--- src/rtl/serial_add_pkg.sv ---
// Shared definitions for the bit-serial adder controller.
//   state_e    : controller state encoding (2'd3 is unused and decodes to IDLE)
//   cnt_width  : bit-counter width for a given operand width, never below 1
package serial_add_pkg;

   typedef enum logic [1:0] {
      ST_IDLE = 2'd0,
      ST_RUN  = 2'd1,
      ST_DONE = 2'd2
   } state_e;

   function automatic int cnt_width(input int w);
      return (w < 2) ? 1 : $clog2(w);
   endfunction

endpackage

--- src/rtl/adder.sv ---
// 1-bit full adder cell, the only arithmetic element of the serial adder.
//   a, b, cin : operand bits and carry-in
//   sum, cout : sum bit and carry-out
module adder (
   input  logic a,
   input  logic b,
   input  logic cin,
   output logic sum,
   output logic cout
);

   assign sum  = a ^ b ^ cin;
   assign cout = (a & b) | (cin & (a ^ b));

endmodule

--- src/rtl/serial_add_ctrl.sv ---
// Bit-serial WIDTH-bit adder: one full-adder cell is reused for WIDTH cycles,
// LSB first, with the carry held in a register between cycles.
//   clk, rst_n      : clock, asynchronous active-low reset
//   start           : request, accepted only in IDLE
//   a, b, cin       : operands and carry-in, captured on the accepted start
//   busy            : high while bits are being added
//   done            : one-cycle pulse, sum/cout valid
//   sum, cout       : registered result, held until the next completion
//
// state   | meaning
// --------+-----------------------------------------------------------
// IDLE    | waiting for start; operands captured when start is seen
// RUN     | one operand bit pair added per cycle, busy=1
// DONE    | result just loaded, done=1 for one cycle, then back to IDLE
module serial_add_ctrl
   import serial_add_pkg::*;
#(
   parameter int WIDTH = 8
) (
   input  logic             clk,
   input  logic             rst_n,
   input  logic             start,
   input  logic [WIDTH-1:0] a,
   input  logic [WIDTH-1:0] b,
   input  logic             cin,
   output logic             busy,
   output logic             done,
   output logic [WIDTH-1:0] sum,
   output logic             cout
);

   localparam int CW = cnt_width(WIDTH);

   state_e           state_q;
   logic [CW-1:0]    cnt_q;
   logic [WIDTH-1:0] opa_q;
   logic [WIDTH-1:0] opb_q;
   logic [WIDTH-1:0] part_q;
   logic [WIDTH-1:0] part_d;
   logic [WIDTH-1:0] sum_q;
   logic             carry_q;
   logic             cout_q;
   logic             busy_q;
   logic             done_q;
   logic             fa_sum;
   logic             fa_cout;
   logic             last_bit;

   adder u_fa (
      .a    (opa_q[0]),
      .b    (opb_q[0]),
      .cin  (carry_q),
      .sum  (fa_sum),
      .cout (fa_cout)
   );

   // Each new sum bit enters at the MSB, so after WIDTH shifts bit i holds
   // the sum produced in cycle i.
   always_comb begin
      part_d = part_q >> 1;
      part_d[WIDTH-1] = fa_sum;
   end

   assign last_bit = (cnt_q == CW'(WIDTH - 1));

   always_ff @(posedge clk or negedge rst_n) begin
      if (!rst_n) begin
         state_q <= ST_IDLE;
         cnt_q   <= '0;
         opa_q   <= '0;
         opb_q   <= '0;
         part_q  <= '0;
         carry_q <= 1'b0;
         sum_q   <= '0;
         cout_q  <= 1'b0;
         busy_q  <= 1'b0;
         done_q  <= 1'b0;
      end else begin
         case (state_q)
            ST_RUN: begin
               opa_q   <= opa_q >> 1;
               opb_q   <= opb_q >> 1;
               part_q  <= part_d;
               carry_q <= fa_cout;
               if (last_bit) begin
                  // counter is left at WIDTH-1 rather than wrapping
                  sum_q   <= part_d;
                  cout_q  <= fa_cout;
                  busy_q  <= 1'b0;
                  done_q  <= 1'b1;
                  state_q <= ST_DONE;
               end else begin
                  cnt_q <= cnt_q + CW'(1);
               end
            end
            ST_DONE: begin
               done_q  <= 1'b0;
               state_q <= ST_IDLE;
            end
            default: begin
               // IDLE, and the unused encoding which behaves as IDLE
               done_q  <= 1'b0;
               busy_q  <= 1'b0;
               state_q <= ST_IDLE;
               if (start) begin
                  opa_q   <= a;
                  opb_q   <= b;
                  carry_q <= cin;
                  cnt_q   <= '0;
                  busy_q  <= 1'b1;
                  state_q <= ST_RUN;
               end
            end
         endcase
      end
   end

   assign busy = busy_q;
   assign done = done_q;
   assign sum  = sum_q;
   assign cout = cout_q;

endmodule

--- config.mk ---
export PLATFORM = ihp-sg13g2
export DESIGN_NAME = serial_add_ctrl
export DESIGN_NICKNAME = d
export VERILOG_FILES = /design/src/rtl/serial_add_pkg.sv /design/src/rtl/adder.sv /design/src/rtl/serial_add_ctrl.sv
export SDC_FILE = /design/constraint.sdc
export NUM_CORES = 1
export LEC_CHECK = 0
export CORE_MARGIN = 17
export CORE_UTILIZATION = 54
export DETAILED_ROUTE_END_ITERATION = 6
export DONT_BUFFER_PORTS = 1
export GPL_ROUTABILITY_DRIVEN = 0
export MAX_ROUTING_LAYER = Metal4
export PLACE_DENSITY = 0.8
export SYNTH_ARGS = -nofsm -noshare
export SYNTH_HDL_FRONTEND = slang
export SYNTH_SLANG_ARGS = --single-unit
--- constraint.sdc ---
create_clock -name clk -period 0.9 [get_ports clk]
set_input_delay 0.18 -clock clk [delete_from_list [all_inputs] [get_ports clk]]
set_output_delay 0.18 -clock clk [all_outputs]
set_load 0.05 [all_outputs]
Yosys cells after proc, flatten, opt, wreduce, memory -nomap -nowiden:

Index checks and enable logic that the tools add are counted.

* add/subtract/negate cells: 1
* multiply operators: 0
* div/mod/pow operators: 0
* order comparisons: 0
* eq/ne operators: 5
* shift operators: 0
* muxes and demuxes: 17
* bitwise gates (word level): 6
* reductions and logical operators: 5

Operator list (count)
* one-hot mux 8 bit (2 select lines): 2
* 2-to-1 mux 8 bit: 2
* 2-to-1 mux 1 bit: 6
* 2-to-1 mux 3 bit: 2
* one-hot mux 3 bit (2 select lines): 1
* AND reduction 2 bit: 3
* != test 2 bit, second input constant: 2
* one-hot mux 1 bit (2 select lines): 2
* one-hot mux 2 bit (2 select lines): 1
* adder 3 x 1 -> 3 bit, second input constant: 1
* equality test 3 bit, second input constant: 1
* AND reduction 3 bit: 1
* AND 1 bit: 2
* equality test 2 x 1 -> 1 bit, second input constant: 1
* equality test 2 bit, second input constant: 1
* 2-to-1 mux 2 bit: 1
* nonzero test 2 bit: 1
* XOR 1 bit: 2
* inverter 1 bit: 1
* OR 1 bit: 1

* register bits: 41
* bits in latches: 0
* memory bits (writable): 0
* bits in read-only memories: 0
* input bits: 20
* output and inout bits: 11
* word-level logic and storage cells: 44
* memories: 0

Longest topological paths before layout:

Gate-level depths: netlist of the first run.

* word-level depth: 4
* depth in mapped cells: 6
* gate-level depth less buffers: 4

By module:

A second synthesis of the first run with hierarchy kept.

* cells, all modules: 133
* area, all modules: 3336.6 um2

By module, submodules not included
* serial_add_ctrl: instances 1, cells each 128, area an instance 3284.0 um2, seq. area each 1910.6 um2
* adder: instances 1, cells each 5, area an instance 52.6 um2, seq. area each 0.0 um2

Least setup slack after synthesis of the first run:

No wires, ideal clock.

* kind: reg2reg
* start point: register done (netlist name)
* end point: register opa_q[1]
* setup time: 0.122 ns
* arrival: 1.030 ns
* data required time: 0.778 ns
* path slack: -0.251 ns
* stages on the path, launching flop included: 7
* buffers on the path: 2
* period minus slack after synthesis: 1.151 ns
* cell sequence: dfrbpq_1 -> inv_2 -> o21ai_1 -> buf_4 -> buf_8 -> mux2_1 -> mux2_1

RTL lines
* end signal, assigned: RTL line serial_add_ctrl.sv:81 `opa_q <= opa_q >> 1;`
* end, declared: RTL line serial_add_ctrl.sv:36 `logic [WIDTH-1:0] opa_q;`

==> results.py, run 1 <==
metrics = {
    "cells_and_area": {
        "layout.nets": 178,
        "design_area_sq_um": 3567,
        "final_layout_size_suffix_gt1_frac": 0.1718,
        "syn_to_final_growth_pct": 12.28,
        "num-fill-cells": 256,
        "n_antenna_cell": 0,
    },
    "status": {
        "outcome": "finished with violations",
        "violations": "negative setup slack",
    },
    "clocking": {
        "clk-insertion-delay-late_ns": 0.22,
        "cts.clk_slew.worst_paths_ns": 0.04,
        "clock_sink_count": 39,
        "cts_max_path_buffers": 2,
        "cts_tree": "built",
        "cts_buffers": 9,
        "cts-htree-levels": 3,
        "root_buffer": "buf_4",
    },
    "global_route": {
        "grt_pass1_vias": 1089,
        "grt_usage": 0.07733,
        "grt_max_degree": 40,
        "grt_pass1_wl_um": 7322,
        "gr-total-overflow": 0,
        "antenna_found_initial": 0,
    },
    "worst_setup_path": {
        "end_kind": "register",
        "crit_path_max_fanout": 8,
        "crit_type": "register to register",
        "crit_arrival_ns": 1.02,
        "r2r_end": "opa_q[3]",
        "startpoint_type": "register",
        "r2r_cells": 6,
        "r2r_slack_ns": -0.02,
        "worst_ep_required_time_ns": 1.00,
        "timing.rr.start": "done",
    },
    "floorplanning": {
        "ioPinCount": 31,
        "core_sq_um": 5481,
        "num_rows": 19,
        "dieArea_sq_um": 12260,
        "start_util": 0.5796,
        "die_h_um": 110.7,
        "tapcell.inserted": 0,
        "die_w_um": 110.7,
    },
    "drt": {
        "drt_first_pass_iters": 4,
        "dr_wl_metal4_um": 61,
        "wl_um": 4512,
        "highest_layer": "Metal4",
        "wl_metal2_um": 2507,
        "drtAntennaViolNets": 0,
        "vias": 992,
        "wl_per_cell_um": 27.68,
        "vias_per_cell": 6.086,
        "first_iter_violations": 53,
        "wl_metal3_um": 1944,
        "drc": 0,
    },
    "placement": {
        "dpl-instance-area_sq_um": 3335,
        "pre_cts_slack_ns": -0.03992,
        "portBuffers": 0,
        "dp_hpwl_um": 3326,
    },
    "yosys": {
        "yosysTopAreaCell": "dfrbpq_1",
        "yosys_warnings": 1,
        "seq_area_frac_synth": 0.6014,
        "synth_nets": 145,
        "synth_top_cell_area_share": 0.6014,
        "synth_area_sq_um": 3177,
        "synthTopCellsByCount": "mux2_1 (49), dfrbpq_1 (39), o21ai_1 (5), a21oi_1 (4), nor2_1 (4)",
        "netlist_instances": 125,
        "postSynthAreaPerCell_sq_um": 25.42,
        "synth-seq-cells": 39,
        "yosys-top-cells-area": "dfrbpq_1 (60%), mux2_1 (28%), buf_8 (1.5%), o21ai_1 (1.4%), a21oi_1 (1.1%)",
        "yosysMostFrequentCell": "mux2_1",
        "ys.flop_type": "dfrbpq_1",
        "synth_cell_type_count": 19,
    },
    "min_path": {
        "hp-class": "input pin to async pin",
    },
    "pwr": {
        "peakVddDrop_mv": 20.25,
        "leakagePower_nw": 143.7,
        "power-per-cell-area_nw_per_um2": 1971,
    },
    "flow_run": {
        "max_cap_viol_count": 0,
    },
    "timing": {
        "tightest_slew_ns": 0.2294,
        "final.setup.worst_slack_ns": -0.02500,
        "report.final.slew_viol_count": 0,
        "timing.hold.ws_ns": 0.05742,
        "clock.fmax_ghz": 1.081,
        "finalHoldViolations": 0,
        "min_period_ns": 0.9250,
        "rsz0062_at_grt": "true",
        "drv_fanout": 0,
        "relSlewSlack": 0.9085,
        "final-setup-viol-count": 15,
        "finalClockSkew_ns": 0.005365,
        "min_period_over_period": 1.028,
    },
}
[power breakdown]
group	total [mW]	switching [mW]	internal, mW
clock	0.840	0.395	0.445
combinational	2.34	1.06	1.28
sequential	3.85	0.327	3.52
total	7.03	1.78	5.25
[what timing repair did]
item | in CTS | in global routing
setup buffers | 2 | 2
endpoints found under the setup margin | 13 | 29
pin swaps | 0 | 1
gates resized for setup | 0 | 6
hold buffers | 0 | 0
endpoints found under the hold margin | 0 | 0
[cell families (layout without fill, tap and decap cells)]
logic type,Yosys count,count (layout),share of synthesized area
multiplexers,49,49,0.2798
flip-flops,39,39,0.6014
AND/OR/NAND/NOR,14,14,0.03826
XOR/XNOR,2,2,0.009138
buffers and inverters,10,48,0.03712
AO/OA/AOI/OAI,11,11,0.03427
[final cells by class]
class                      count  area [sq um]  share of cell area
sequential                    39          1914              0.5366
timing repair buffer          28         297.6             0.08342
multi-input combinational     76          1152              0.3230
clock buffer                  15         174.2             0.04883
inverter                       4         23.59            0.006612
clock inverter                 1         5.443            0.001526
[metrics by stage]
stage,TNS [ns],total power [mW],std cells,util
after detailed placement,-0.3060,6.179,143,0.6084
final,-0.1986,7.029,163,0.6508
after floorplan,-2.519,5.703,125,-
after global routing,-0.8391,7.393,163,0.6508
after global placement,-0.0004740,6.075,143,0.6084
after CTS,-0.1976,7.023,161,0.6438
[per-layer routing]
metal	GRT usage	vias to the layer above
Metal5	-	-
Metal3	0.08392	7
Metal1	-	541
Metal4	0	0
Metal2	0.1459	444
[flip-flops by register name, indices dropped and copies added, names as in the netlist]
| name | flops |
|---|---|
| opa_q | 8 |
| opb_q | 8 |
| sum | 8 |
| part_q | 7 |
| cnt_q | 3 |
| busy | 1 |
| carry_q | 1 |
| cout | 1 |
| done | 1 |
| state_q | 1 |
[worst max-delay path by stage]
| stage | start | to | slack, ns |
|---|---|---|---|
| 2_1_floorplan | done | opa_q[1] | -0.14 |
| 3_3_place_gp | done | opa_q[0] | -0.0005 |
| 3_5_place_dp | done | opa_q[3] | -0.04 |
| 4_1_cts | done | opa_q[3] | -0.03 |
| 5_1_grt | done | opb_q[0] | -0.07 |
| 6_report | done | opa_q[3] | -0.02 |
[worst max-delay path: stages, from the launching register on]
cell and delay, ns:
dfrbpq_2 0.20, inv_2 0.03, o21ai_1 0.09, buf_4 0.13, buf_8 0.09, mux2_1 0.16
mux2_1 0.12
[placed cells by master (no fill, tap or decap), drive strengths merged, types with 3 or more instances in the layout]
cell	Yosys	layout
mux2	49	49
dfrbpq	39	39
nor2	4	4
o21ai	5	5
inv	4	5
nand2	3	3
buf	6	43
a21oi	4	4
No activity file was read; power rests on OpenSTA's default activity.
==> run 2, diff against run 1 <==
TNS_END_PERCENT = 5   (was default)
==> results.py, run 2 (synthesis results as in run 1) <==
metrics = {
    "worst_setup_path": {
        "startpoint_type": "register",
        "worst_ep_required_time_ns": 1.00,
        "r2r_cells": 6,
        "crit_type": "register to register",
        "end_kind": "register",
        "crit_path_max_fanout": 5,
        "crit_arrival_ns": 1.09,
    },
    "min_path": {
        "hp-class": "input pin to async pin",
    },
    "placement": {
        "dp_hpwl_um": 3478,
        "portBuffers": 0,
        "dpl-instance-area_sq_um": 3380,
        "pre_cts_slack_ns": -0.09973,
        "place_inst": 147,
    },
    "timing": {
        "finalHoldViolations": 0,
        "min_period_ns": 0.9838,
        "final-setup-viol-count": 19,
        "drv_fanout": 0,
        "final.setup.worst_slack_ns": -0.08376,
        "rsz0062_at_grt": "true",
        "timing.hold.ws_ns": 0.06065,
        "tightest_slew_ns": 0.2924,
        "relSlewSlack": 0.8834,
        "clock.fmax_ghz": 1.017,
        "report.final.slew_viol_count": 0,
        "min_period_over_period": 1.093,
        "finalClockSkew_ns": 0.005304,
    },
    "floorplanning": {
        "core_sq_um": 5481,
        "dieArea_sq_um": 12260,
        "ioPinCount": 31,
        "die_h_um": 110.7,
        "num_rows": 19,
        "die_w_um": 110.7,
        "tapcell.inserted": 0,
        "start_util": 0.5796,
    },
    "cells_and_area": {
        "num-fill-cells": 265,
        "design_area_sq_um": 3583,
        "final_common_cell": "mux2_1",
        "final_layout_size_suffix_gt1_frac": 0.1446,
        "final_cell_mix": "mux2_1 (49), dfrbpq_1 (38), buf_1 (25)",
        "syn_to_final_growth_pct": 12.79,
        "layout.nets": 181,
        "n_antenna_cell": 0,
        "instances_no_fill": 166,
    },
    "global_route": {
        "grt_max_degree": 40,
        "grt_pass1_vias": 1142,
        "gr-total-overflow": 0,
        "antenna_found_initial": 0,
        "grt_usage": 0.08026,
        "grt_pass1_wl_um": 7588,
    },
    "drt": {
        "vias": 1030,
        "wl_um": 4529,
        "drt_first_pass_iters": 4,
        "vias_per_cell": 6.205,
        "drc": 0,
        "wl_per_cell_um": 27.28,
        "drtAntennaViolNets": 0,
        "first_iter_violations": 36,
    },
    "clocking": {
        "cts-htree-levels": 3,
        "cts_max_path_buffers": 2,
        "clock_sink_count": 39,
        "cts_hold_buf": 0,
        "cts_tree": "built",
        "cts_buffers": 9,
        "clk-insertion-delay-late_ns": 0.22,
        "cts.clk_slew.worst_paths_ns": 0.04,
        "root_buffer": "buf_4",
    },
    "pwr": {
        "swShare": 0.2544,
        "power-per-cell-area_nw_per_um2": 1961,
        "p_comb_frac": 0.336,
        "pwr-share-clk": 0.118,
        "leakagePower_nw": 141.5,
        "peakVddDrop_mv": 30.31,
        "internal_power_mw": 5.238,
        "seqPwrFrac": 0.547,
        "p_sw_mw": 1.787,
    },
    "status": {
        "violations": "negative setup slack",
        "outcome": "finished with violations",
    },
    "flow_run": {
        "max_cap_viol_count": 0,
    },
}
[run 2: cell types whose count changed in the layout (fill, tap and decap cells not counted), sizes merged]
cell  before  now
buf       43   46
[run 2: metrics by stage]
| step | util | total power [mW] | setup TNS, ns |
|---|---|---|---|
| after floorplan | - | 5.654 | -2.587 |
| after global placement | 0.6167 | 6.128 | -0.9411 |
| after detailed placement | 0.6167 | 6.245 | -1.370 |
| after CTS | 0.6495 | 7.078 | -1.515 |
| after global routing | 0.6538 | 7.422 | -3.005 |
| final | 0.6538 | 7.026 | -1.228 |
[run 2: final cells by class]
type | count | area (sq um) | share of cell area
Clock inverter | 1 | 5.443 | 0.001519
Clock buffer | 15 | 174.2 | 0.04861
Multi-Input combinational cell | 76 | 1149 | 0.3205
Inverter | 4 | 23.59 | 0.006582
Sequential cell | 39 | 1912 | 0.5337
Timing Repair Buffer | 31 | 319.3 | 0.08911
[run 2: metal layers]
layer | GRT usage | vias up | routed length (um)
Metal4 | 0 | 0 | 42
Metal1 | - | 554 | -
Metal5 | - | - | 0
Metal3 | 0.08832 | 15 | 1924
Metal2 | 0.1498 | 461 | 2563
[run 2: timing repair]
action	CTS	global route
setup buffers	0	3
pin swaps	0	1
setup endpoints to repair	19	34
gates resized for setup	0	1
[run 2: path summary, 6_finish.rpt]
path	startpoint	to	slack, ns
max	done	opb_q[0]	-0.08
max reg2reg	done	opb_q[0]	-0.08
min in group clk	start	cnt_q[1]	0.14
min reg2reg	sum[1]	sum[1]	0.32
min	rst_n	opa_q[1]	0.06
max in group asynchronous	rst_n	sum[1]	0.81
[run 2: worst max-delay path: stages, from the launching register on]
cell      delay (ns)
dfrbpq_2        0.21
inv_2           0.04
o21ai_1         0.13
buf_2           0.14
buf_8           0.09
mux2_1          0.16
mux2_1          0.12
[run 2: power by group through the flow]
| stage | clock [mW] | combinational (mW) | sequential, mW |
|---|---|---|---|
| 2_1_floorplan | 0 | 1.48 | 4.17 |
| 3_3_place_gp | 0 | 2.29 | 3.84 |
| 3_5_place_dp | 0 | 2.37 | 3.88 |
| 4_1_cts | 0.852 | 2.37 | 3.85 |
| 5_1_grt | 0.932 | 2.58 | 3.91 |
| 6_report | 0.828 | 2.36 | 3.84 |
==> run 3, diff against run 2 <==
CORE_UTILIZATION = 60   (was 54)
PLACE_DENSITY = 0.84   (was 0.8)
SKIP_LAST_GASP = 1   (was default)
TNS_END_PERCENT = 1   (was 5)
clock period = 1.1 ns   (was 0.9 ns; I/O delays follow)
==> results.py, run 3 (synthesis results as in run 1) <==
metrics = {
    "timing": {
        "min_period_ns": 1.038,
        "finalHoldViolations": 0,
        "rsz0062_at_grt": "true",
        "finalClockSkew_ns": 0.004933,
        "report.final.slew_viol_count": 0,
        "clock.fmax_ghz": 0.9634,
        "timing.hold.ws_ns": 0.09615,
        "tightest_slew_ns": 0.3000,
        "min_period_over_period": 0.9436,
        "drv_fanout": 0,
        "relSlewSlack": 0.8803,
        "final-setup-viol-count": 0,
    },
    "drt": {
        "wl_um": 4395,
        "wl_metal2_um": 2428,
        "first_iter_violations": 77,
        "vias": 943,
        "wl_per_cell_um": 29.90,
        "dr_wl_metal4_um": 37,
        "drc": 0,
        "vias_per_cell": 6.415,
        "wl_metal3_um": 1929,
        "drt_first_pass_iters": 4,
        "drtAntennaViolNets": 0,
    },
    "clocking": {
        "cts_buffers": 9,
        "cts_tree": "built",
        "cts.clk_slew.worst_paths_ns": 0.04,
        "clk-insertion-delay-late_ns": 0.22,
        "cts_hold_buf": 0,
        "root_buffer": "buf_4",
        "cts-htree-levels": 3,
        "cts_max_path_buffers": 2,
        "cts_setup_buffers": 0,
        "clock_sink_count": 39,
    },
    "status": {
        "outcome": "completed",
    },
    "worst_setup_path": {
        "crit_type": "register to register",
        "r2r_end": "opa_q[4]",
        "startpoint_type": "register",
        "worst_ep_required_time_ns": 1.21,
        "crit_path_max_fanout": 8,
        "timing.rr.start": "done",
        "crit_arrival_ns": 1.14,
        "r2r_slack_ns": 0.06,
        "end_kind": "register",
        "r2r_cells": 4,
    },
    "global_route": {
        "gr-total-overflow": 0,
        "grt_pass1_vias": 1040,
        "antenna_found_initial": 0,
        "grt_pass1_wl_um": 6933,
        "grt_usage": 0.08141,
        "grt_max_degree": 40,
    },
    "floorplanning": {
        "core_sq_um": 4932,
        "ioPinCount": 31,
        "tapcell.inserted": 0,
        "die_w_um": 106.8,
        "start_util": 0.6442,
        "dieArea_sq_um": 11400,
        "num_rows": 18,
        "die_h_um": 106.8,
    },
    "min_path": {
        "hp-class": "input pin to async pin",
    },
    "cells_and_area": {
        "num-fill-cells": 211,
        "final_common_cell": "mux2_1",
        "layout.nets": 162,
        "multi_input_area_sq_um": 1149,
        "n_antenna_cell": 0,
        "final_layout_size_suffix_gt1_frac": 0.1020,
        "final_cell_mix": "mux2_1 (49), dfrbpq_1 (38), buf_1 (15)",
        "final_util": 0.6865,
        "seqCellArea_sq_um": 1912,
        "syn_to_final_growth_pct": 6.568,
    },
    "pwr": {
        "leakagePower_nw": 121.3,
        "power-per-cell-area_nw_per_um2": 1635,
        "peakVddDrop_mv": 9.331,
    },
    "placement": {
        "portBuffers": 0,
        "dp_hpwl_um": 3266,
    },
    "flow_run": {
        "max_cap_viol_count": 0,
    },
}
-- run 3: stage by stage --
step / setup slack [ns] / power, mW / instance area [sq um] / TNS (ns) / std cells
floorplan: 0.06158 / 4.617 / 3179 / 0 / 125
detailed placement: 0.06634 / 4.896 / 3204 / 0 / 131
global placement: 0.1252 / 4.817 / 3204 / 0 / 131
CTS: 0.05134 / 5.579 / 3384 / 0 / 147
finish: 0.06200 / 5.536 / 3386 / 0 / 147
global route: -0.005386 / 5.794 / 3386 / -0.01154 / 147
-- run 3: power breakdown --
group          internal [mW]  switching [mW]
combinational          0.879           0.537
sequential              2.88           0.547
clock                  0.364           0.332
total                   4.12            1.42
-- run 3: worst max path at each step --
| stage | from | end | slack (ns) |
|---|---|---|---|
| floorplan | done | opa_q[1] | 0.06 |
| global placement | done | opa_q[5] | 0.13 |
| detailed placement | done | opa_q[4] | 0.07 |
| CTS | done | opa_q[4] | 0.05 |
| global route | done | opa_q[5] | -0.005 |
| finish | done | opa_q[4] | 0.06 |
-- run 3: repair_timing --
action | in CTS | in global routing
endpoints found under the hold margin | 0 | 0
endpoints found under the setup margin | 0 | 4
resized for setup | 0 | 1
-- run 3: cell type report --
cell class / instances / area share
timing repair buffer: 12 / 0.03591
clock inverter: 1 / 0.001608
inverter: 4 / 0.006967
clock buffer: 15 / 0.05145
multi-input combinational: 76 / 0.3392
sequential: 39 / 0.5648
-- run 3: metal layers --
layer / global-route usage / up-vias / share of wire
Metal4: 0 / 0 / 0.0084
Metal1: - / 512 / -
Metal5: - / - / 0
Metal3: 0.08639 / 11 / 0.44
Metal2: 0.1563 / 420 / 0.55
-- run 3: worst max-delay path: stages, from the launching register on --
cell,delay [ns]
dfrbpq_2,0.21
nand2b_1,0.10
buf_1,0.16
buf_1,0.24
mux2_1,0.21
